This run uses the ASAP7 PDK with modified .lib files. The gates' delay, capacitance and power values were changed, so the results differ from those of the original ASAP7. The other PDK files (.lef, .gds, wire RC) are unchanged.

File: config.mk
export PLATFORM = asap7
export DESIGN_NAME = scan_code_gen
export DESIGN_NICKNAME = d
export VERILOG_FILES = /design/src/rtl/scan_code_gen.sv
export SDC_FILE = /design/constraint.sdc
export NUM_CORES = 1
export LEC_CHECK = 0
export BUFFER_PORTS_ARGS = -buffer_cell BUFx2_ASAP7_75t_R
export CORE_ASPECT_RATIO = 1.1
export CORE_MARGIN = 2
export CORE_UTILIZATION = 30
export CORNER = TC
export CTS_CLUSTER_SIZE = 12
export DETAILED_ROUTE_END_ITERATION = 6
export SYNTH_ARGS = -nofsm -noshare
export SYNTH_HDL_FRONTEND = slang
export SYNTH_SLANG_ARGS = --single-unit
export TC_NLDM_LIB_FILES = /design/modified/asap7sc7p5t_AO_RVT_TT_nldm_211120.lib /design/modified/asap7sc7p5t_INVBUF_RVT_TT_nldm_220122.lib /design/modified/asap7sc7p5t_OA_RVT_TT_nldm_211120.lib /design/modified/asap7sc7p5t_SIMPLE_RVT_TT_nldm_211120.lib /design/modified/asap7sc7p5t_SEQ_RVT_TT_nldm_220123.lib
export TNS_END_PERCENT = 1
File: constraint.sdc
# times in ps, capacitances in fF
create_clock -name CLK -period 710 [get_ports CLK]
set_input_delay 142 -clock CLK [delete_from_list [all_inputs] [get_ports CLK]]
set_output_delay 142 -clock CLK [all_outputs]
set_load 3 [all_outputs]
File: src/rtl/scan_code_gen.sv
// scan_code_gen: drives the 3-bit select code (A=MSB, C=LSB) of a 3-to-8
// decoder. The code advances either on a prescaled tick (auto mode) or once
// per synchronized STEP rising edge (manual mode). Masked positions are
// skipped. TICK marks the cycle a new code appears and WRAP marks a 7/0
// boundary crossing.
module scan_code_gen #(
  parameter int DIV_WIDTH = 16,
  parameter int DIV_MAX   = 49999
) (
  input  logic       CLK,
  input  logic       RST,
  input  logic       EN,
  input  logic       MODE,
  input  logic       DIR,
  input  logic       STEP,
  input  logic [7:0] MASK,
  output logic       A,
  output logic       B,
  output logic       C,
  output logic       TICK,
  output logic       WRAP,
  output logic       NONE
);

  localparam logic [DIV_WIDTH-1:0] DIV_TOP = DIV_WIDTH'(DIV_MAX);

  // Search result layout: {found, wrap, code[2:0]}.
  // The current code is examined only as the 8th candidate, so a sole
  // enabled bit equal to the current code gives a full-cycle advance.
  function automatic logic [4:0] search_next(input logic [2:0] cur,
                                             input logic [7:0] msk,
                                             input logic       down);
    logic [2:0] cand;
    logic [2:0] res;
    logic       found;
    logic       hit;
    logic       wrp;
    found = 1'b0;
    res   = cur;
    for (int i = 1; i <= 8; i++) begin
      cand  = down ? (cur - 3'(i)) : (cur + 3'(i));
      hit   = !found && msk[cand];
      res   = hit ? cand : res;
      found = found | hit;
    end
    wrp = down ? (res >= cur) : (res <= cur);
    return {found, wrp, res};
  endfunction

  logic [DIV_WIDTH-1:0] div_cnt_r;
  logic [DIV_WIDTH-1:0] div_next_s;
  logic                 mode_prev_r;
  logic                 sync1_r;
  logic                 sync2_r;
  logic                 sync3_r;
  logic                 pulse_r;
  logic [2:0]           code_r;
  logic                 tick_r;
  logic                 wrap_r;

  logic                 auto_run_s;
  logic                 adv_auto_s;
  logic                 adv_man_s;
  logic                 adv_s;
  logic [4:0]           srch_s;
  logic [2:0]           code_next_s;
  logic                 tick_next_s;
  logic                 wrap_next_s;

  // Prescaler run condition; a MODE change clears the count in that cycle.
  assign auto_run_s = EN && !MODE && (MODE == mode_prev_r);
  assign adv_man_s  = pulse_r && EN && MODE;
  assign adv_s      = adv_auto_s || adv_man_s;
  assign srch_s     = search_next(code_r, MASK, DIR);

  // Prescaler next count and terminal-count advance request.
  always_comb begin
    div_next_s = '0;
    adv_auto_s = 1'b0;
    if (auto_run_s) begin
      if (div_cnt_r == DIV_TOP) begin
        div_next_s = '0;
        adv_auto_s = 1'b1;
      end else begin
        div_next_s = div_cnt_r + {{(DIV_WIDTH-1){1'b0}}, 1'b1};
      end
    end else begin
      div_next_s = '0;
    end
  end

  // Code update on an advance; an all-zero mask suppresses the advance.
  always_comb begin
    code_next_s = code_r;
    tick_next_s = 1'b0;
    wrap_next_s = 1'b0;
    if (adv_s && srch_s[4]) begin
      code_next_s = srch_s[2:0];
      tick_next_s = 1'b1;
      wrap_next_s = srch_s[3];
    end else begin
      code_next_s = code_r;
    end
  end

  // Prescaler and MODE history registers.
  always_ff @(posedge CLK or posedge RST) begin
    if (RST) begin
      div_cnt_r   <= '0;
      mode_prev_r <= 1'b0;
    end else begin
      div_cnt_r   <= div_next_s;
      mode_prev_r <= MODE;
    end
  end

  // STEP two-flop synchronizer, edge register and registered edge pulse.
  always_ff @(posedge CLK or posedge RST) begin
    if (RST) begin
      sync1_r <= 1'b0;
      sync2_r <= 1'b0;
      sync3_r <= 1'b0;
      pulse_r <= 1'b0;
    end else begin
      sync1_r <= STEP;
      sync2_r <= sync1_r;
      sync3_r <= sync2_r;
      pulse_r <= sync2_r && !sync3_r;
    end
  end

  // Registered code and strobes.
  always_ff @(posedge CLK or posedge RST) begin
    if (RST) begin
      code_r <= 3'b000;
      tick_r <= 1'b0;
      wrap_r <= 1'b0;
    end else begin
      code_r <= code_next_s;
      tick_r <= tick_next_s;
      wrap_r <= wrap_next_s;
    end
  end

  assign A    = code_r[2];
  assign B    = code_r[1];
  assign C    = code_r[0];
  assign TICK = tick_r;
  assign WRAP = wrap_r;
  assign NONE = (MASK == 8'h00);

endmodule

File: asap7_excerpts/config.mk
# Excerpt of asap7/config.mk
# The design's config.mk overrides what is set with ?=.
export DONT_USE_CELLS          = *x1p*_ASAP7* *xp*_ASAP7*
export DONT_USE_CELLS          += SDF* ICG*
export MIN_ROUTING_LAYER       ?= M2
export MIN_CLK_ROUTING_LAYER   ?= M4
export MAX_ROUTING_LAYER       ?= M7
File: asap7_excerpts/tech.lef
# Excerpt of asap7/lef/asap7_tech_1x_201209.lef
LAYER M2
  TYPE ROUTING ;
  DIRECTION HORIZONTAL ;
  WIDTH 0.018 ;
  PITCH 0.045 0.036 ;
END M2
LAYER M3
  TYPE ROUTING ;
  DIRECTION VERTICAL ;
  PITCH 0.036 ;
  WIDTH 0.018 ;
END M3
LAYER M4
  TYPE ROUTING ;
  DIRECTION HORIZONTAL ;
  PITCH 0.048 ;
  WIDTH 0.024 ;
END M4
LAYER M5
  TYPE ROUTING ;
  DIRECTION VERTICAL ;
  PITCH 0.048 ;
  WIDTH 0.024 ;
END M5
LAYER M6
  TYPE ROUTING ;
  DIRECTION HORIZONTAL ;
  PITCH 0.064 ;
  WIDTH 0.032 ;
END M6
LAYER M7
  TYPE ROUTING ;
  DIRECTION VERTICAL ;
  PITCH 0.064 ;
  WIDTH 0.032 ;
  TYPE ROUTING ;
  DIRECTION VERTICAL ;
END M7
# Excerpt of asap7/lef/asap7sc7p5t_28_R_1x_220121a.lef
SITE asap7sc7p5t
  CLASS CORE ;
  SIZE 0.054 BY 0.270 ;
END asap7sc7p5t
File: asap7_excerpts/setRC.tcl
# Excerpt of asap7/setRC.tcl
# Resistance in kohm and capacitance in fF, per um of wire. Final timing uses extracted values instead.
set_layer_rc -layer M2 -resistance 4.62311E-02 -capacitance 1.84542E-01
set_layer_rc -layer M3 -resistance 3.63251E-02 -capacitance 1.53955E-01
set_layer_rc -layer M4 -resistance 2.03083E-02 -capacitance 1.89434E-01
set_layer_rc -layer M5 -resistance 1.93005E-02 -capacitance 1.71593E-01
set_layer_rc -layer M6 -resistance 1.18619E-02 -capacitance 1.76146E-01
set_layer_rc -layer M7 -resistance 1.25311E-02 -capacitance 1.47030E-01
set_wire_rc -signal -resistance 3.23151E-02 -capacitance 1.73323E-01
set_wire_rc -clock -resistance 5.13971E-02 -capacitance 1.44549E-01
File: asap7_excerpts/modified/cells.lib
/* modified .lib: these are not the original PDK's values */
/* Excerpt of the modified library that the flow read. It holds, for a selection of cell families,
   the type with the most total area after synthesis of the first run. It also covers part of the
   worst setup path after synthesis of the first run. Some of that path's arcs have their delay
   table, with only the index points near the path's slews and loads. Of an arc's conditions, only
   those that set its delay on the path are kept. The other tables are samples, cut to their first
   index points. All files have the units and conditions of the first. Everything else is left out.
   */
/* /design/modified/asap7sc7p5t_AO_RVT_TT_nldm_211120.lib (modified) */
library (asap7sc7p5t_AO_RVT_TT_nldm_211120) {
  delay_model : table_lookup;
  capacitive_load_unit (1,ff);
  leakage_power_unit : "1pW";
  time_unit : "1ps";
  voltage_unit : "1V";
  nom_voltage : 0.7;
  lu_table_template (delay_template_7x7_x1) {
    variable_1 : input_net_transition;
    variable_2 : total_output_net_capacitance;
  }
  cell (AOI21x1_ASAP7_75t_R) {
    area : 0.11664;
    leakage_power () {
      value : 210.752;
    }
    pin (Y) {
      direction : output;
      function : "(!A1 * !B) + (!A2 * !B)";
      timing () {
        related_pin : "A1";
        timing_sense : negative_unate;
        timing_type : combinational;
        cell_rise (delay_template_7x7_x1) {
          index_1 ("5, 10, 20");
          index_2 ("0.36, 0.72, 1.44");
          values ( \
            "11.1846, 13.2763, 17.2954", \
            "12.8918, 14.9637, 19.0068", \
            "15.4391, 17.9332, 22.4263" \
          );
        }
      }
    }
    pin (A1) {
      direction : input;
      capacitance : 0.934517;
    }
    pin (A2) {
      direction : input;
      capacitance : 0.809163;
    }
    pin (B) {
      direction : input;
      capacitance : 0.952871;
    }
  }
}
/* /design/modified/asap7sc7p5t_INVBUF_RVT_TT_nldm_220122.lib (modified) */
library (asap7sc7p5t_INVBUF_RVT_TT_nldm_211120) {
  lu_table_template (delay_template_7x7_x1) {
    variable_1 : input_net_transition;
    variable_2 : total_output_net_capacitance;
  }
  cell (BUFx2_ASAP7_75t_R) {
    area : 0.0729;
    leakage_power () {
      value : 197.818;
    }
    pin (Y) {
      direction : output;
      function : "A";
      timing () {
        related_pin : "A";
        timing_sense : positive_unate;
        timing_type : combinational;
        cell_rise (delay_template_7x7_x1) {
          index_1 ("20, 40, 80");
          index_2 ("1.44, 2.88, 5.76, 11.52");
          values ( \
            "17.7662, 20.412, 25.2281, 34.4319", \
            "22.1033, 24.832, 29.6983, 38.9415", \
            "27.9804, 30.7904, 35.692, 44.9849" \
          );
        }
      }
    }
    pin (A) {
      direction : input;
      capacitance : 0.427423;
    }
  }
  cell (INVx1_ASAP7_75t_R) {
    area : 0.04374;
    leakage_power () {
      value : 90.5511;
    }
    pin (Y) {
      direction : output;
      function : "!A";
      timing () {
        related_pin : "A";
        timing_sense : negative_unate;
        timing_type : combinational;
        cell_rise (delay_template_7x7_x1) {
          index_1 ("40, 80");
          index_2 ("5.76, 11.52, 23.04");
          values ( \
            "46.7554, 73.1402, 126.124", \
            "63.5539, 91.2052, 143.945" \
          );
        }
      }
    }
    pin (A) {
      direction : input;
      capacitance : 0.613729;
    }
  }
}
/* /design/modified/asap7sc7p5t_OA_RVT_TT_nldm_211120.lib (modified) */
library (asap7sc7p5t_OA_RVT_TT_nldm_211120) {
  lu_table_template (delay_template_7x7_x1) {
    variable_1 : input_net_transition;
    variable_2 : total_output_net_capacitance;
  }
  cell (OA211x2_ASAP7_75t_R) {
    area : 0.11664;
    leakage_power () {
      value : 434.142;
    }
    pin (Y) {
      direction : output;
      function : "(A1 * B * C) + (A2 * B * C)";
      timing () {
        related_pin : "A1";
        timing_sense : positive_unate;
        timing_type : combinational;
        cell_rise (delay_template_7x7_x1) {
          index_1 ("20, 40");
          index_2 ("1.44, 2.88, 5.76");
          values ( \
            "26.5429, 30.1411, 36.1379", \
            "31.5342, 35.147, 41.1557" \
          );
        }
      }
    }
    pin (A1) {
      direction : input;
      capacitance : 0.449045;
    }
    pin (A2) {
      direction : input;
      capacitance : 0.475555;
    }
    pin (B) {
      direction : input;
      capacitance : 0.362307;
    }
    pin (C) {
      direction : input;
      capacitance : 0.372098;
    }
  }
}
/* /design/modified/asap7sc7p5t_SIMPLE_RVT_TT_nldm_211120.lib (modified) */
library (asap7sc7p5t_SIMPLE_RVT_TT_nldm_211120) {
  lu_table_template (delay_template_7x7_x1) {
    variable_1 : input_net_transition;
    variable_2 : total_output_net_capacitance;
  }
  power_lut_template (power_template_7x7_x1) {
    variable_1 : input_transition_time;
    variable_2 : total_output_net_capacitance;
  }
  cell (AND2x4_ASAP7_75t_R) {
    area : 0.1458;
    pin (Y) {
      direction : output;
      function : "(A * B)";
      timing () {
        related_pin : "A";
        timing_sense : positive_unate;
        timing_type : combinational;
        cell_rise (delay_template_7x7_x1) {
          index_1 ("20, 40, 80");
          index_2 ("2.88, 5.76");
          values ( \
            "28.8507, 33.4408", \
            "33.6294, 38.3639", \
            "40.5312, 45.3327" \
          );
        }
      }
    }
    pin (A) {
      direction : input;
      capacitance : 1.22738;
    }
    pin (B) {
      direction : input;
      capacitance : 1.1837;
    }
  }
  cell (AND3x1_ASAP7_75t_R) {
    area : 0.08748;
    leakage_power () {
      value : 226.71;
    }
    pin (Y) {
      direction : output;
      function : "(A * B * C)";
    }
    pin (A) {
      direction : input;
      capacitance : 0.707706;
    }
    pin (B) {
      direction : input;
      capacitance : 0.663618;
    }
    pin (C) {
      direction : input;
      capacitance : 0.662748;
    }
  }
  cell (FAx1_ASAP7_75t_R) {
    area : 0.20412;
    leakage_power () {
      value : 271.602;
    }
    pin (CON) {
      direction : output;
      function : "(!A * !B) + (!A * !CI) + (!B * !CI)";
    }
    pin (SN) {
      direction : output;
      function : "(A * B * !CI) + (A * !B * CI) + (!A * B * CI) + (!A * !B * !CI)";
      timing () {
        related_pin : "CON";
        timing_sense : negative_unate;
        timing_type : combinational_rise;
        when : "(!A * !B * CI)";
        cell_rise (delay_template_7x7_x1) {
          index_1 ("40, 80, 160");
          index_2 ("0.72, 1.44, 2.88");
          values ( \
            "28.2354, 35.4918, 47.4172", \
            "37.2776, 47.4588, 63.3927", \
            "49.5059, 63.0578, 84.8046" \
          );
        }
      }
    }
    pin (A) {
      direction : input;
      capacitance : 1.75388;
    }
    pin (B) {
      direction : input;
      capacitance : 1.91684;
    }
    pin (CI) {
      direction : input;
      capacitance : 1.43468;
    }
  }
  cell (NAND2x1_ASAP7_75t_R) {
    area : 0.08748;
    leakage_power () {
      value : 124.993;
    }
    pin (Y) {
      direction : output;
      function : "(!A) + (!B)";
      timing () {
        related_pin : "A";
        timing_sense : negative_unate;
        timing_type : combinational;
        cell_rise (delay_template_7x7_x1) {
          index_1 ("5, 10");
          index_2 ("0.72, 1.44");
          values ( \
            "13.594, 17.4771", \
            "15.8412, 19.8517" \
          );
        }
      }
      internal_power () {
        related_pin : "B";
        rise_power (power_template_7x7_x1) {
          index_1 ("5, 10");
          index_2 ("0.72, 1.44, 2.88");
          values ( \
            "0.14736, 0.153222, 0.15797", \
            "0.141563, 0.146156, 0.151468" \
          );
        }
      }
    }
    pin (A) {
      direction : input;
      capacitance : 0.891165;
    }
    pin (B) {
      direction : input;
      capacitance : 0.891298;
    }
  }
  cell (NOR3x1_ASAP7_75t_R) {
    area : 0.16038;
    leakage_power () {
      value : 175.193;
    }
    pin (Y) {
      direction : output;
      function : "(!A * !B * !C)";
      timing () {
        related_pin : "A";
        timing_sense : negative_unate;
        timing_type : combinational;
        cell_rise (delay_template_7x7_x1) {
          index_1 ("5, 10");
          index_2 ("0.72, 1.44");
          values ( \
            "13.745, 18.2266", \
            "15.7651, 20.3711" \
          );
        }
      }
    }
    pin (A) {
      direction : input;
      capacitance : 1.26321;
    }
    pin (B) {
      direction : input;
      capacitance : 1.22708;
    }
    pin (C) {
      direction : input;
      capacitance : 1.18579;
    }
  }
  cell (OR3x1_ASAP7_75t_R) {
    area : 0.08748;
    leakage_power () {
      value : 253.881;
    }
    pin (Y) {
      direction : output;
      function : "(A) + (B) + (C)";
      timing () {
        related_pin : "A";
        timing_sense : positive_unate;
        timing_type : combinational;
        cell_rise (delay_template_7x7_x1) {
          index_1 ("10, 20, 40");
          index_2 ("0.72, 1.44, 2.88");
          values ( \
            "16.3286, 19.658, 26.0072", \
            "19.4624, 22.7999, 29.156", \
            "23.5835, 27.0034, 33.385" \
          );
        }
      }
      internal_power () {
        related_pin : "C";
        rise_power (power_template_7x7_x1) {
          index_1 ("5, 10, 20");
          index_2 ("0.72, 1.44, 2.88");
          values ( \
            "0.0705168, 0.0734672, 0.0760127", \
            "0.0679169, 0.0708124, 0.0738198", \
            "0.0652107, 0.0674748, 0.0699491" \
          );
        }
      }
    }
    pin (A) {
      direction : input;
      capacitance : 0.644745;
    }
    pin (B) {
      direction : input;
      capacitance : 0.602838;
    }
    pin (C) {
      direction : input;
      capacitance : 0.603149;
    }
  }
  cell (TIEHIx1_ASAP7_75t_R) {
    area : 0.04374;
    leakage_power () {
      value : 1.23633;
    }
    pin (H) {
      direction : output;
      function : "1";
    }
  }
  cell (XNOR2x2_ASAP7_75t_R) {
    area : 0.16038;
    leakage_power () {
      value : 302.767;
    }
    pin (Y) {
      direction : output;
      function : "(A * B) + (!A * !B)";
      timing () {
        related_pin : "A";
        timing_sense : positive_unate;
        timing_type : combinational;
        when : "B";
        cell_rise (delay_template_7x7_x1) {
          index_1 ("5, 10, 20");
          index_2 ("1.44, 2.88");
          values ( \
            "29.0473, 33.9495", \
            "30.5789, 35.4804", \
            "33.5609, 38.4462" \
          );
        }
      }
    }
    pin (A) {
      direction : input;
      capacitance : 1.06019;
    }
    pin (B) {
      direction : input;
      capacitance : 1.02498;
    }
  }
}
/* /design/modified/asap7sc7p5t_SEQ_RVT_TT_nldm_220123.lib (modified) */
library (asap7sc7p5t_SEQ_RVT_TT_nldm_220123) {
  lu_table_template (delay_template_7x7) {
    variable_1 : input_net_transition;
    variable_2 : total_output_net_capacitance;
  }
  power_lut_template (passive_power_template_7x1) {
    variable_1 : input_transition_time;
  }
  cell (DFFASRHQNx1_ASAP7_75t_R) {
    area : 0.37908;
    leakage_power () {
      value : 683.875;
    }
    pin (QN) {
      direction : output;
      function : "IQN";
      timing () {
        related_pin : "CLK";
        timing_sense : non_unate;
        timing_type : rising_edge;
        cell_fall (delay_template_7x7) {
          index_1 ("5, 10");
          index_2 ("2.88, 5.76");
          values ( \
            "74.6099, 89.5163", \
            "76.5294, 91.4357" \
          );
        }
      }
    }
    pin (CLK) {
      direction : input;
      capacitance : 0.398093;
      internal_power () {
        when : "(!D * !RESETN * !SETN * !QN)";
        rise_power (passive_power_template_7x1) {
          index_1 ("5, 10, 20");
          values ( \
            "0.18691, 0.184876, 0.18146" \
          );
        }
      }
    }
    pin (D) {
      direction : input;
      capacitance : 0.483044;
    }
    pin (RESETN) {
      direction : input;
      capacitance : 0.636219;
    }
    pin (SETN) {
      direction : input;
      capacitance : 0.928327;
    }
    ff (IQN,IQNN) {
      clear : "!SETN";
      clocked_on : "CLK";
      next_state : "!D";
      preset : "!RESETN";
    }
  }
}
The following results are with the modified .lib, not the original.
-- Word-level counts from Yosys, hierarchy flattened
Index checks and enable logic that the tools add are counted.
- $add $sub $neg: 15
- multipliers: 0
- div/mod/pow operators: 0
- order comparisons: 10
- equality and inequality tests: 2
- shift operators: 0
- muxes and demuxes: 38
- bitwise gates (word level): 7
- reduce and logical (&&, ||, !) cells: 24
- operator list (operator ; count):
    2-to-1 mux 3 bit ; 15
    < comparator 3 x 4 -> 1 bit (second input constant) ; 8
    2-to-1 mux 16 bit ; 2
    binary-select mux 1 bit (select 3 bit) ; 8
    adder 16 x 1 -> 16 bit (second input constant) ; 1
    equality test 16 bit (second input constant) ; 1
    logical AND 1 bit ; 13
    2-to-1 mux 1 bit ; 13
    adder 3 bit (second input constant) ; 4
    subtractor 3 bit (second input constant) ; 4
    zero test 1 bit ; 9
    zero test 8 bit ; 1
    OR 1 bit ; 7
    adder 3 x 2 -> 3 bit (second input constant) ; 2
    subtractor 3 x 2 -> 3 bit (second input constant) ; 2
    adder 3 x 1 -> 3 bit (second input constant) ; 1
    greater-or-equal comparator 3 bit ; 1
    less-or-equal comparator 3 bit ; 1
    subtractor 3 x 1 -> 3 bit (second input constant) ; 1
    equality test 1 bit ; 1
    logical OR 1 bit ; 1
- bits in registers: 26
- latch bits: 0
- memory bits (writable): 0
- ROM bits: 0
- bits of input ports: 14
- memories: 0

-- Longest topological paths before layout
Gate-level depths: netlist of the first run.
- word-level depth: 28
- depth in mapped cells: 14
- depth with buffers taken out: 12

-- Worst setup path before layout of the first run
No wires, ideal clock.
- kind: flip-flop to output port
- start point: register, netlist name code_r[0]
- end point: output NONE
- arrival time: 547.6 ps
- required time: 568.0 ps
- path slack: 20.4 ps
- stages on the path, launching flop included: 11
- path buffers: 2
- cell sequence: DFFASRHQNx1 INVx1 FAx1 BUFx2 BUFx2 OA211x2 OR3x1 AND4x2 AND2x4 AND5x2 AND3x4
- RTL lines (what ; line ; RTL):
    to (decl) ; 22 ; output logic NONE

-- Cells and area after synthesis of the first run, for the excerpt's cell types
- instances and area (cell type ; count ; area of all instances (sq um)):
    DFFASRHQNx1 ; 26 ; 9.856
    NAND2x1 ; 34 ; 2.974
    OR3x1 ; 27 ; 2.362
    OA211x2 ; 20 ; 2.333
    AND3x1 ; 16 ; 1.400
    INVx1 ; 27 ; 1.181
    NOR3x1 ; 7 ; 1.123
    XNOR2x2 ; 6 ; 0.962
    BUFx2 ; 6 ; 0.437
    FAx1 ; 2 ; 0.408
    AOI21x1 ; 3 ; 0.350
    AND2x4 ; 1 ; 0.146
    TIEHIx1 ; 1 ; 0.044
    types not in the excerpt (29) ; 64 ; 7.961
    all cells ; 240 ; 31.537

-- Cell delays on the worst setup path before layout of the first run
No wires, ideal clock.
- kind: flip-flop to output port
- launch clock arrival: 0.0 ps
- arc by arc (cell type ; pins ; edge in and out ; input transition (ps) ; output load (fF) ; cell delay (ps)):
    DFFASRHQNx1 ; CLK to QN ; rise to fall ; 0.0 ; 3.32 ; 75.0
    INVx1 ; A to Y ; fall to rise ; 45.5 ; 7.89 ; 58.9
    FAx1 ; B to CON ; rise to fall ; 87.7 ; 2.12 ; 61.4
    FAx1 ; CON to SN ; fall to rise ; 70.3 ; 0.43 ; 31.2
    BUFx2 ; A to Y ; rise to rise ; 49.7 ; 7.55 ; 34.0
    BUFx2 ; A to Y ; rise to rise ; 29.8 ; 5.15 ; 26.4
    OA211x2 ; A1 to Y ; rise to rise ; 21.3 ; 1.29 ; 26.5
    OR3x1 ; A to Y ; rise to rise ; 13.0 ; 2.74 ; 26.3
    AND4x2 ; C to Y ; rise to rise ; 29.5 ; 5.68 ; 66.8
    AND2x4 ; A to Y ; rise to rise ; 45.7 ; 1.68 ; 32.6
    AND5x2 ; C to Y ; rise to rise ; 12.7 ; 4.66 ; 60.3
    AND3x4 ; A to Y ; rise to rise ; 39.0 ; 4.75 ; 48.2
- arrival time: 547.6 ps
- required time: 568.0 ps
- path slack: 20.4 ps

The following results are with the modified .lib, not the original.
==> results.md, run 1 <==
* Status: finished clean
* TritonCTS Sinks at 26
* Synth unique cells at 42
* Rows at 39
* Post-synthesis cell count at 240
* Post-synth ARST share at 100%
* Root Driver: BUFx2
* Final period utilization at 95.3%
* Starting DRC count in detailed routing at 51
* Primary FF master, synth: DFFASRHQNx1
* Synth Register Bits at 26
* Final wirelength at 578 um
* Post-route DRC at 0
* All-Layer GR Usage at 3.42%
* Count of final hold-check violations at 0
* Die Wd at 13.8 um
* Drt via density at 6.10
* Seq/Total Area, Yosys at 31.3%
* Final #Nets at 305
* Remaining global-route overflow at 0
* Synth Cell Area at 31.5 sq um
* Slew Viols, Final at 0
* Die area at 203 sq um
* Routed via count at 2225
* P per Cell Area at 10300 mW/mm^2
* Die extent in y at 14.8 um
* Clock transition at path regs at 29 ps
* Largest net degree at the start of global routing at 27
* Avg Inst Size Synth at 0.131 sq um
* DR WL/cell at 1.58 um
* Worst-skew pair later-pin latency at 38 ps
* Clock tree from TritonCTS: done
* Worst vdd ir at 2.86 mV
* Area growth syn-to-layout at 15.9%
* Initial Utilization at 30.8%
* I/O pin count at 20
* Clock skew at 4.32 ps
* H-tree depth at 1
* Setup TNS at 0 ps
* Vias in the first global route at 2071
* Filler instances at 513
* Relative slew margins at 28.7%
* Min Clock Period, post-route at 677 ps
* Placed wire-length estimate at 469 um
* Number of CTS-inserted buffers at 3
* ANT nets after route at 0
* Crit path DAT at 535 ps
* RSZ-0062 raised after global routing: no
* Total power at 0.378 mW
* Peak Freq at 1.48 GHz
* Hold buffer count at cts at 0
* Max Fanout on Critical Path at 19
* Layout cell share with drive strength beyond 1 at 34.5%
* HP Class: flop to flop
* Measured slew at the worst slew-check pin at 228 ps
* Port bufs at 19
* CP Capture Type: primary output
* Maximum clock insertion buffer count at 2
* # diodes at 0
* Leak pwr at 49.4 nW
* Max-Cap Viols at 0
* DRT Pass-1 Iters at 2
* Crit Path Class: flop to primary output
* GP Congestion at 0.502
* Core area at 102 sq um
* Synth warnings at 1
* # setup viols final at 0
* Crit start category: flop
* First-pass GRT wire length at 958 um
* CP required at 568 ps
==> stage by stage <==
step	utilization (%)	setup WS [ps]	std cells	cell area, sq um	hold WS (ps)
detailed placement	35.4	14.7	361	36.2	53.6
floorplan	-	20.4	265	32.6	52.5
global route	35.7	10.6	365	36.6	55.1
finish	35.7	33.1	365	36.6	51.7
CTS	35.6	3.00	364	36.5	52.1
global placement	35.4	23.2	361	36.2	53.5
==> flip-flops by register name, indices dropped and copies added (netlist names) <==
name / count
TICK: 1
WRAP: 1
code_r: 3
div_cnt_r: 16
mode_prev_r: 1
pulse_r: 1
sync1_r: 1
sync2_r: 1
sync3_r: 1
==> cells in the final DEF (no fill, tap or decap), types with 3 or more instances in the layout <==
master,count
OAI21x1,3
NAND2x1,34
INVx1,26
AND2x2,10
BUFx2,22
AO21x1,3
TIEHIx1,26
AOI21x1,3
OR3x1,27
AND3x1,16
OA21x2,9
DFFASRHQNx1,26
OR2x2,5
XNOR2x2,6
BUFx3,7
XOR2x2,3
OA211x2,20
NOR3x1,7
==> area by class of cell <==
type                       count  area [sq um]  share of cell area, %
tie                           26          1.14                   3.11
multi-input combinational    177          19.7                   53.8
clock buffer                   3         0.219                  0.598
timing repair buffer          27          2.14                   5.86
tap                           78          2.27                   6.22
sequential                    26          9.86                   27.0
inverter                      28          1.25                   3.43
==> cells in the mapped netlist (2+ instances only) <==
| master | number | share of area (%) |
|---|---|---|
| NAND2x1 | 34 | 9.4 |
| INVx1 | 27 | 3.7 |
| OR3x1 | 27 | 7.5 |
| DFFASRHQNx1 | 26 | 31 |
| OA211x2 | 20 | 7.4 |
| AND3x1 | 16 | 4.4 |
| AND2x2 | 10 | 2.8 |
| OA21x2 | 9 | 2.9 |
| NOR3x1 | 7 | 3.6 |
| BUFx2 | 6 | 1.4 |
| XNOR2x2 | 6 | 3.1 |
| OR2x2 | 5 | 1.4 |
| AO21x1 | 3 | 0.83 |
| AOI21x1 | 3 | 1.1 |
| OAI21x1 | 3 | 1.1 |
| XOR2x2 | 3 | 1.5 |
| AND4x1 | 2 | 0.65 |
| AO32x1 | 2 | 0.74 |
| BUFx6f | 2 | 0.92 |
| FAx1 | 2 | 1.3 |
| NAND3x1 | 2 | 1.0 |
| NOR2x1 | 2 | 0.55 |
| OA33x2 | 2 | 0.92 |
| OR4x1 | 2 | 0.65 |
| XNOR2x1 | 2 | 1.1 |
==> critical path: stages, from the launching register on <==
cell         delay, ps
DFFASRHQNx1         76
INVx2               33
FAx1                72
BUFx6f              28
NAND2x1             19
OA211x2             26
OR3x1               29
AND4x2              55
AND2x4              28
AND5x2              61
AND3x4              45
BUFx2               21
==> cell families after synthesis <==
kind of cell               after synthesis  share of synthesized area [%]
xor gates and xnor gates                12                           6.24
DFF                                     26                           31.3
other                                    1                          0.139
and+or+nand+nor                        115                           36.6
buffers and inverters                   36                           6.24
AOI/OAI and AO/OA                       48                           18.2
adders and majority gates                2                           1.29
==> worst paths after layout <==
| path | cells past startpoint | end | start | slack [ps] |
|---|---|---|---|---|
| max | 11 | NONE | code_r[0]$_DFFE_PP0P_ | 33 |
| min | 1 | sync2_r$_DFF_PP0_ | sync1_r$_DFF_PP0_ | 52 |
| max reg2reg | 14 | WRAP$_DFF_PP0_ | code_r[0]$_DFFE_PP0P_ | 138 |
| min reg2reg | 1 | sync2_r$_DFF_PP0_ | sync1_r$_DFF_PP0_ | 52 |
| max in group asynchronous | 2 | div_cnt_r[13]$_DFF_PP0_ | RST | 520 |
| min in group asynchronous | 2 | sync2_r$_DFF_PP0_ | RST | 148 |
==> where the power goes <==
group	leakage, nW	internal [mW]	total (mW)	switching [mW]
clock network	0.297	0.00375	0.0144	0.0107
logic	39.7	0.155	0.337	0.181
registers	9.44	0.0229	0.0272	0.00425
==> repair_timing <==
item	CTS	global route
pin swaps	1	1
setup endpoints to repair	1	1
resized for setup	0	1
setup buffers	0	1
==> per-layer routing <==
metal | global-route usage [%] | wire [um] | share of wire [%]
M2 | 7.80 | 246 | 43
M3 | 7.04 | 284 | 49
M4 | 1.09 | 37 | 6.4
M5 | 0.544 | 10 | 1.7
M6 | 0 | 0 | 0
M7 | 0 | 0 | 0
Power figures use the tool's default switching activity.
==> inputs of run 2 (changes only) <==
==> constraint.sdc (replaced) <==
# times in ps, capacitances in fF
create_clock -name CLK -period 710 [get_ports CLK]
set_input_delay 177.5 -clock CLK [delete_from_list [all_inputs] [get_ports CLK]]
set_output_delay 177.5 -clock CLK [all_outputs]
set_load 3 [all_outputs]
The following results are with the modified .lib, not the original.
==> results.md, run 2 (synthesized netlist as in run 1, its figures left out) <==
* Crit Path Class: input port to primary output
* Layout cell share with drive strength beyond 1 at 38.7% (+4.2 points)
* Maximum clock insertion buffer count at 2 (unchanged)
* Crit-path slowest cell: FAx1
* Die extent in y at 14.8 um (unchanged)
* TritonCTS Sinks at 26 (unchanged)
* Leak pwr at 53.1 nW (+7.5%)
* DRT Pass-1 Iters at 3 (+1)
* Slew Viols, Final at 0 (unchanged)
* Relative slew margins at 30.2% (+1.5 points)
* RSZ-0062 raised after global routing: no
* Area growth syn-to-layout at 21.5%
* All-Layer GR Usage at 3.50% (+0.078 points)
* Largest stage delay on the critical path at 52 ps (-24 ps)
* Final #Nets at 320 (+4.9%)
* Clock tree from TritonCTS: done
* P per Cell Area at 10800 mW/mm^2 (+4.2%)
* Root Driver: BUFx2
* Starting DRC count in detailed routing at 40 (-22%)
* Crit path DAT at 522 ps (-13 ps)
* Status: finished clean
* Final worst slack at 10.4 ps (-22.6 ps)
* CP most frequent cell: BUFx3
* Initial Utilization at 30.8% (unchanged)
* Placed wire-length estimate at 482 um (+2.7%)
* Worst vdd ir at 3.01 mV (+5.2%)
* Number of CTS-inserted buffers at 3 (unchanged)
* Crit start category: input port
* Max reg flops at 16 (unchanged)
* Clock skew at 4.01 ps (-0.305 ps)
* Largest registers: div_cnt_r x16, code_r x3
* Rows at 39 (unchanged)
* Min Clock Period, post-route at 700 ps (+22.6 ps)
* Filler instances at 522 (+1.8%)
* Post-route DRC at 0 (unchanged)
* Peak Freq at 1.43 GHz (-3.2%)
* Port bufs at 19 (unchanged)
* Worst-skew pair later-pin latency at 37 ps (about the same)
* Setup WS pre-CTS at -20.3 ps (-35.0 ps)
* Final period utilization at 98.5% (+3.2 points)
* GP Congestion at 0.515 (+2.4%)
* Core area at 102 sq um (unchanged)
* Measured slew at the worst slew-check pin at 223 ps (-4.73 ps)
* Largest net degree at the start of global routing at 27 (unchanged)
* Clock transition at path regs at 28 ps (about the same)
* Final wirelength at 595 um (+2.9%)
* Die Wd at 13.8 um (unchanged)
* Vias in the first global route at 2100 (+1.4%)
* Commonest non-fill, non-tap cell in the layout: NAND2x1
* # setup viols final at 0 (unchanged)
* Highest-count cells in the layout ignoring fill and taps: NAND2x1 (30), INVx1 (27), OR3x1 (27), DFFASRHQNx1 (26), TIEHIx1 (26)
* H-tree depth at 1 (unchanged)
* Drt via density at 6.12 (+0.37%)
* I/O pin count at 20 (unchanged)
* HP Class: flop to flop
* Die area at 203 sq um (unchanged)
* ANT nets after route at 0 (unchanged)
* CP required at 533 ps (-35 ps)
* Count of final hold-check violations at 0 (unchanged)
* Max Fanout on Critical Path at 8 (-11)
* First-pass GRT wire length at 971 um (+1.4%)
* DR WL/cell at 1.57 um (-1.1%)
* # diodes at 0 (unchanged)
* Setup TNS at 0 ps (unchanged)
* CP Capture Type: primary output
* Largest Register: div_cnt_r
* Routed via count at 2325 (+4.5%)
* Crit path cell chain: BUFx3 > FAx1 > BUFx3 > BUFx12f > NAND2x2 > OA211x2 > OR3x1 > AND4x2 > AND2x4 > AND5x2 > AND3x4 > BUFx6f
* Max-Cap Viols at 0 (unchanged)
* Remaining global-route overflow at 0 (unchanged)
-- run 2: path summary, 6_finish.rpt --
check,to,from,cells past startpoint,slack [ps]
min reg2reg,sync2_r$_DFF_PP0_,sync1_r$_DFF_PP0_,1,52
max in group asynchronous,mode_prev_r$_DFF_PP0_,RST,2,487
min,sync2_r$_DFF_PP0_,sync1_r$_DFF_PP0_,1,52
min in group asynchronous,div_cnt_r[4]$_DFF_PP0_,RST,2,187
max,NONE,DIR,12,10
max reg2reg,WRAP$_DFF_PP0_,code_r[0]$_DFFE_PP0P_,16,133
-- run 2: layout make-up --
class	instances	area [sq um]	area share, %
timing repair buffer	42	3.67	9.59
tap	78	2.27	5.94
inverter	28	1.24	3.24
clock buffer	3	0.219	0.571
sequential	26	9.86	25.7
multi-input combinational	177	19.9	52.0
tie	26	1.14	2.97
-- run 2: what timing repair did --
action,CTS,global route
endpoints found under the setup margin,1,1
gates resized for setup,1,11
gates cloned,0,1
hold endpoints to repair,0,0
hold buffers,0,0
pin swaps,1,12
setup buffers,1,3
-- run 2: stage by stage --
step	total power, mW	hold WS [ps]	instance area, sq um	std cells	utilization, %
after global routing	0.434	53.6	38.3	380	37.4
final	0.413	51.8	38.3	380	37.4
after detailed placement	0.381	53.6	37.1	372	36.3
after global placement	0.380	53.3	37.1	372	36.3
after floorplan	0.324	52.5	32.6	265	-
after CTS	0.398	52.2	37.5	376	36.6
-- run 2: report_power, final --
group | internal [mW] | switching [mW]
clock | 0.00374 | 0.0103
sequential | 0.0229 | 0.00137
combinational | 0.182 | 0.193
total | 0.208 | 0.205
-- run 2: critical path, delay by kind of cell --
kind	cells	cell delay [ps]
AO/OA/AOI/OAI	1	25
AND/OR/NAND/NOR	6	196
adder cells (fa/ha/maj)	1	52
buffers and inverters	4	68
-- run 2: routing by layer --
metal  GRT usage [%]  vias to the layer above  wire (um)
M1                 -                      924          -
M2              7.92                     1304        247
M3              7.28                       85        300
M4             0.977                       12         35
M5             0.665                        0         11
M6                 0                        0          0
M7                 0                        -          0
==> inputs of run 3 (changes only) <==
--- a/config.mk
+++ b/config.mk
@@ -5,6 +5,7 @@
 export SDC_FILE = /design/constraint.sdc
 export NUM_CORES = 1
 export LEC_CHECK = 0
+export ABC_AREA = 1
 export BUFFER_PORTS_ARGS = -buffer_cell BUFx2_ASAP7_75t_R
 export CORE_ASPECT_RATIO = 1.1
 export CORE_MARGIN = 2
The following results are with the modified .lib, not the original.
==> results.md, run 3 <==
* Highest-count cells in the layout ignoring fill and taps: OAI21x1 (50), INVx1 (47), NAND2x1 (44), DFFASRHQNx1 (26), TIEHIx1 (26)
* R2R Setup Slk at 187 ps (+54 ps)
* Largest registers: div_cnt_r x16, code_r x3
* Top-count cell post-synth: OAI21x1
* Buffers and inverters on the worst path at 6 (+2)
* # setup viols final at 0 (unchanged)
* Crit Path Class: input port to primary output
* H-tree depth at 1 (unchanged)
* Top post-synthesis cells by count: OAI21x1 (50), INVx1 (49), NAND2x1 (44), DFFASRHQNx1 (26), OR3x1 (24)
* Synth Cell Area at 35.0 sq um (+11%)
* Largest area contributor in the netlist: DFFASRHQNx1
* Dpl cell area at 39.9 sq um (+7.4%)
* I/O pin count at 20 (unchanged)
* Placed wire-length estimate at 547 um (+14%)
* Worst Reg-to-Reg Cells at 18 (+2)
* Crit path DAT at 515 ps (-7 ps)
* Setup WS pre-CTS at -11.0 ps (+9.37 ps)
* TritonCTS Sinks at 26 (unchanged)
* Count of final hold-check violations at 0 (unchanged)
* Max Fanout on Critical Path at 5 (-3)
* DR WL/cell at 1.51 um (-3.3%)
* Worst Hold Endpoint: sync2_r$_DFF_PP0_
* Routed via count at 2563 (+10%)
* Vias in the first global route at 2468 (+18%)
* Max-Cap Viols at 0 (unchanged)
* P per Cell Area at 8830 mW/mm^2 (-18%)
* CP Capture Type: primary output
* ANT nets after route at 0 (unchanged)
* Starting DRC count in detailed routing at 46 (+15%)
* Number of CTS-inserted buffers at 3 (unchanged)
* Relative slew margins at 30.5% (+0.24 points)
* Clock skew at 2.69 ps (-1.32 ps)
* Hold buffer count at cts at 0 (unchanged)
* Seq/Total Area, Yosys at 28.1% (-3.1 points)
* Area growth syn-to-layout at 15.6%
* Largest Register: div_cnt_r
* Measured slew at the worst slew-check pin at 223 ps (-0.767 ps)
* CP required at 533 ps (about the same)
* Synth Register Bits at 26 (unchanged)
* Synth warnings at 1 (unchanged)
* Final period utilization at 97.5% (-0.98 points)
* Die area at 219 sq um (+7.9%)
* Final core occ at 35.8% (-1.6 points)
* Min Clock Period, post-route at 693 ps (-6.96 ps)
* Post-route DRC at 0 (unchanged)
* Clock tree from TritonCTS: done
* Hold depth at 1 (unchanged)
* Layout cell share with drive strength beyond 1 at 18.8% (-20 points)
* Root Driver: BUFx4
* Final worst slack at 17.4 ps (+6.96 ps)
* Post-synthesis cell count at 301 (+25%)
* Die Wd at 14.3 um (+3.8%)
* Post-synth ARST share at 100% (unchanged)
* Peak Freq at 1.44 GHz (+1.0%)
* RSZ-0062 raised after global routing: no
* Largest net degree at the start of global routing at 27 (unchanged)
* Worst-skew pair later-pin latency at 42 ps (+5 ps)
* Post-synth top area share at 28.1% (-3.1 points)
* Status: finished clean
* Port bufs at 19 (unchanged)
* Dominant cells by area after synthesis: DFFASRHQNx1 (28%), OAI21x1 (17%), NAND2x1 (11%)
* Drt via density at 5.91 (-3.5%)
* Crit start category: input port
* CP top delay family: buffers and inverters
* Clock transition at path regs at 19 ps (-8 ps)
* FF-to-FF End: WRAP$_DFF_PP0_
* # diodes at 0 (unchanged)
* Synth unique cells at 31 (-26%)
* Max reg flops at 16 (unchanged)
* Commonest non-fill, non-tap cell in the layout: OAI21x1
* Avg Inst Size Synth at 0.116 sq um (-11%)
* Crit path cell chain: BUFx2 > FAx1 > BUFx3 > BUFx3 > AOI21x1 > OAI22x1 > OAI21x1 > INVx2 > OAI21x1 > OR4x1 > OR3x1 > INVx2 > BUFx2
* Primary FF master, synth: DFFASRHQNx1
* Remaining global-route overflow at 0 (unchanged)
* Final #Nets at 369 (+15%)
* Initial Utilization at 31.0% (+0.19 points)
* First-pass GRT wire length at 1120 um (+15%)
* Slew Viols, Final at 0 (unchanged)
* GP Congestion at 0.579 (+13%)
* DRT Pass-1 Iters at 2 (-1)
* Design area at 40.5 sq um (+5.7%)
* HP Class: flop to flop
* Rows at 41 (+5.1%)
* Leak pwr at 54.4 nW (+2.5%)
* Crit Reg-Reg Startpoint: code_r[0]$_DFFE_PP0P_
* Core area at 113 sq um (+10%)
* Final wirelength at 657 um (+10%)
* Crit-path slowest cell: FAx1
* All-Layer GR Usage at 3.76% (+0.26 points)
* Largest stage delay on the critical path at 54 ps (+2 ps)
* Worst vdd ir at 1.84 mV (-39%)
* Hold wc startpoint: sync1_r$_DFF_PP0_
* Die extent in y at 15.3 um (+3.9%)
* Maximum clock insertion buffer count at 2 (unchanged)
[run 3: changes by cell type after synthesis, sizes merged, moves of 5 or more]
cell,delta
AOI21,+13
INV,+28
NAND2,+12
NOR2,+21
NOR3,-8
OA211,-20
OAI21,+47
OR2,-5
XNOR2,-7
[run 3: stage by stage]
| step | std cells | TNS, ps | hold slack, ps | total power [mW] |
|---|---|---|---|---|
| 3_5_place_dp | 428 | -11.0 | 53.3 | 0.335 |
| 5_1_grt | 434 | 0 | 54.5 | 0.376 |
| 2_1_floorplan | 326 | 0 | 52.5 | 0.301 |
| 4_1_cts | 433 | 0 | 52.8 | 0.358 |
| 3_3_place_gp | 428 | -5.94 | 52.8 | 0.333 |
| 6_report | 434 | 0 | 52.3 | 0.358 |
[run 3: layout make-up]
type                            count  area, sq um
Fill cell                         604         72.5
Multi-Input combinational cell    208         21.5
Sequential cell                    26         9.86
Inverter                           56         2.62
Timing Repair Buffer               32         2.52
Tap cell                           82         2.39
Tie cell                           26         1.14
Clock buffer                        4        0.423
[run 3: cell families (layout without fill, tap and decap cells)]
family,Yosys count,after routing,synth area share (%)
XOR/XNOR,3,3,1.46
buffers and inverters,66,92,10.3
AND/OR/NAND/NOR,124,124,32.5
other,1,26,0.125
flip-flops,26,26,28.1
AO/OA/AOI/OAI,79,79,26.4
adder cells (fa/ha/maj),2,2,1.17
[run 3: worst max-delay path by stage]
stage,from,end,cells after the start
after floorplan,DIR,NONE,11
after global routing,DIR,NONE,13
after CTS,DIR,NONE,13
final,DIR,NONE,13
after detailed placement,DIR,NONE,12
after global placement,DIR,NONE,12
[run 3: power breakdown]
group | internal (mW) | switching, mW
clock | 0.00864 | 0.0113
sequential | 0.0223 | 0.00371
combinational | 0.106 | 0.206
[run 3: worst reg2reg max path, delay by kind of cell, from the launching register on]
kind	cells	stage delay, ps
compound gates	7	112
buf+inv	6	140
fa+ha+maj	1	63
flops	1	73
simple gates	4	119
[run 3: metal layers]
layer  wire (um)  vias up  global-route usage (%)
M5            22        0                   0.931
M6             0        0                       0
M3           326       94                    7.86
M1             -     1036                       -
M4            52       12                    1.43
M7             0        -                       0
M2           256     1421                    7.97
[run 3: timing repair]
action | CTS | global route
pin swaps | 0 | 1
gates resized for setup | 0 | 0
gates cloned | 0 | 0
setup buffers | 1 | 1
endpoints found under the setup margin | 1 | 1
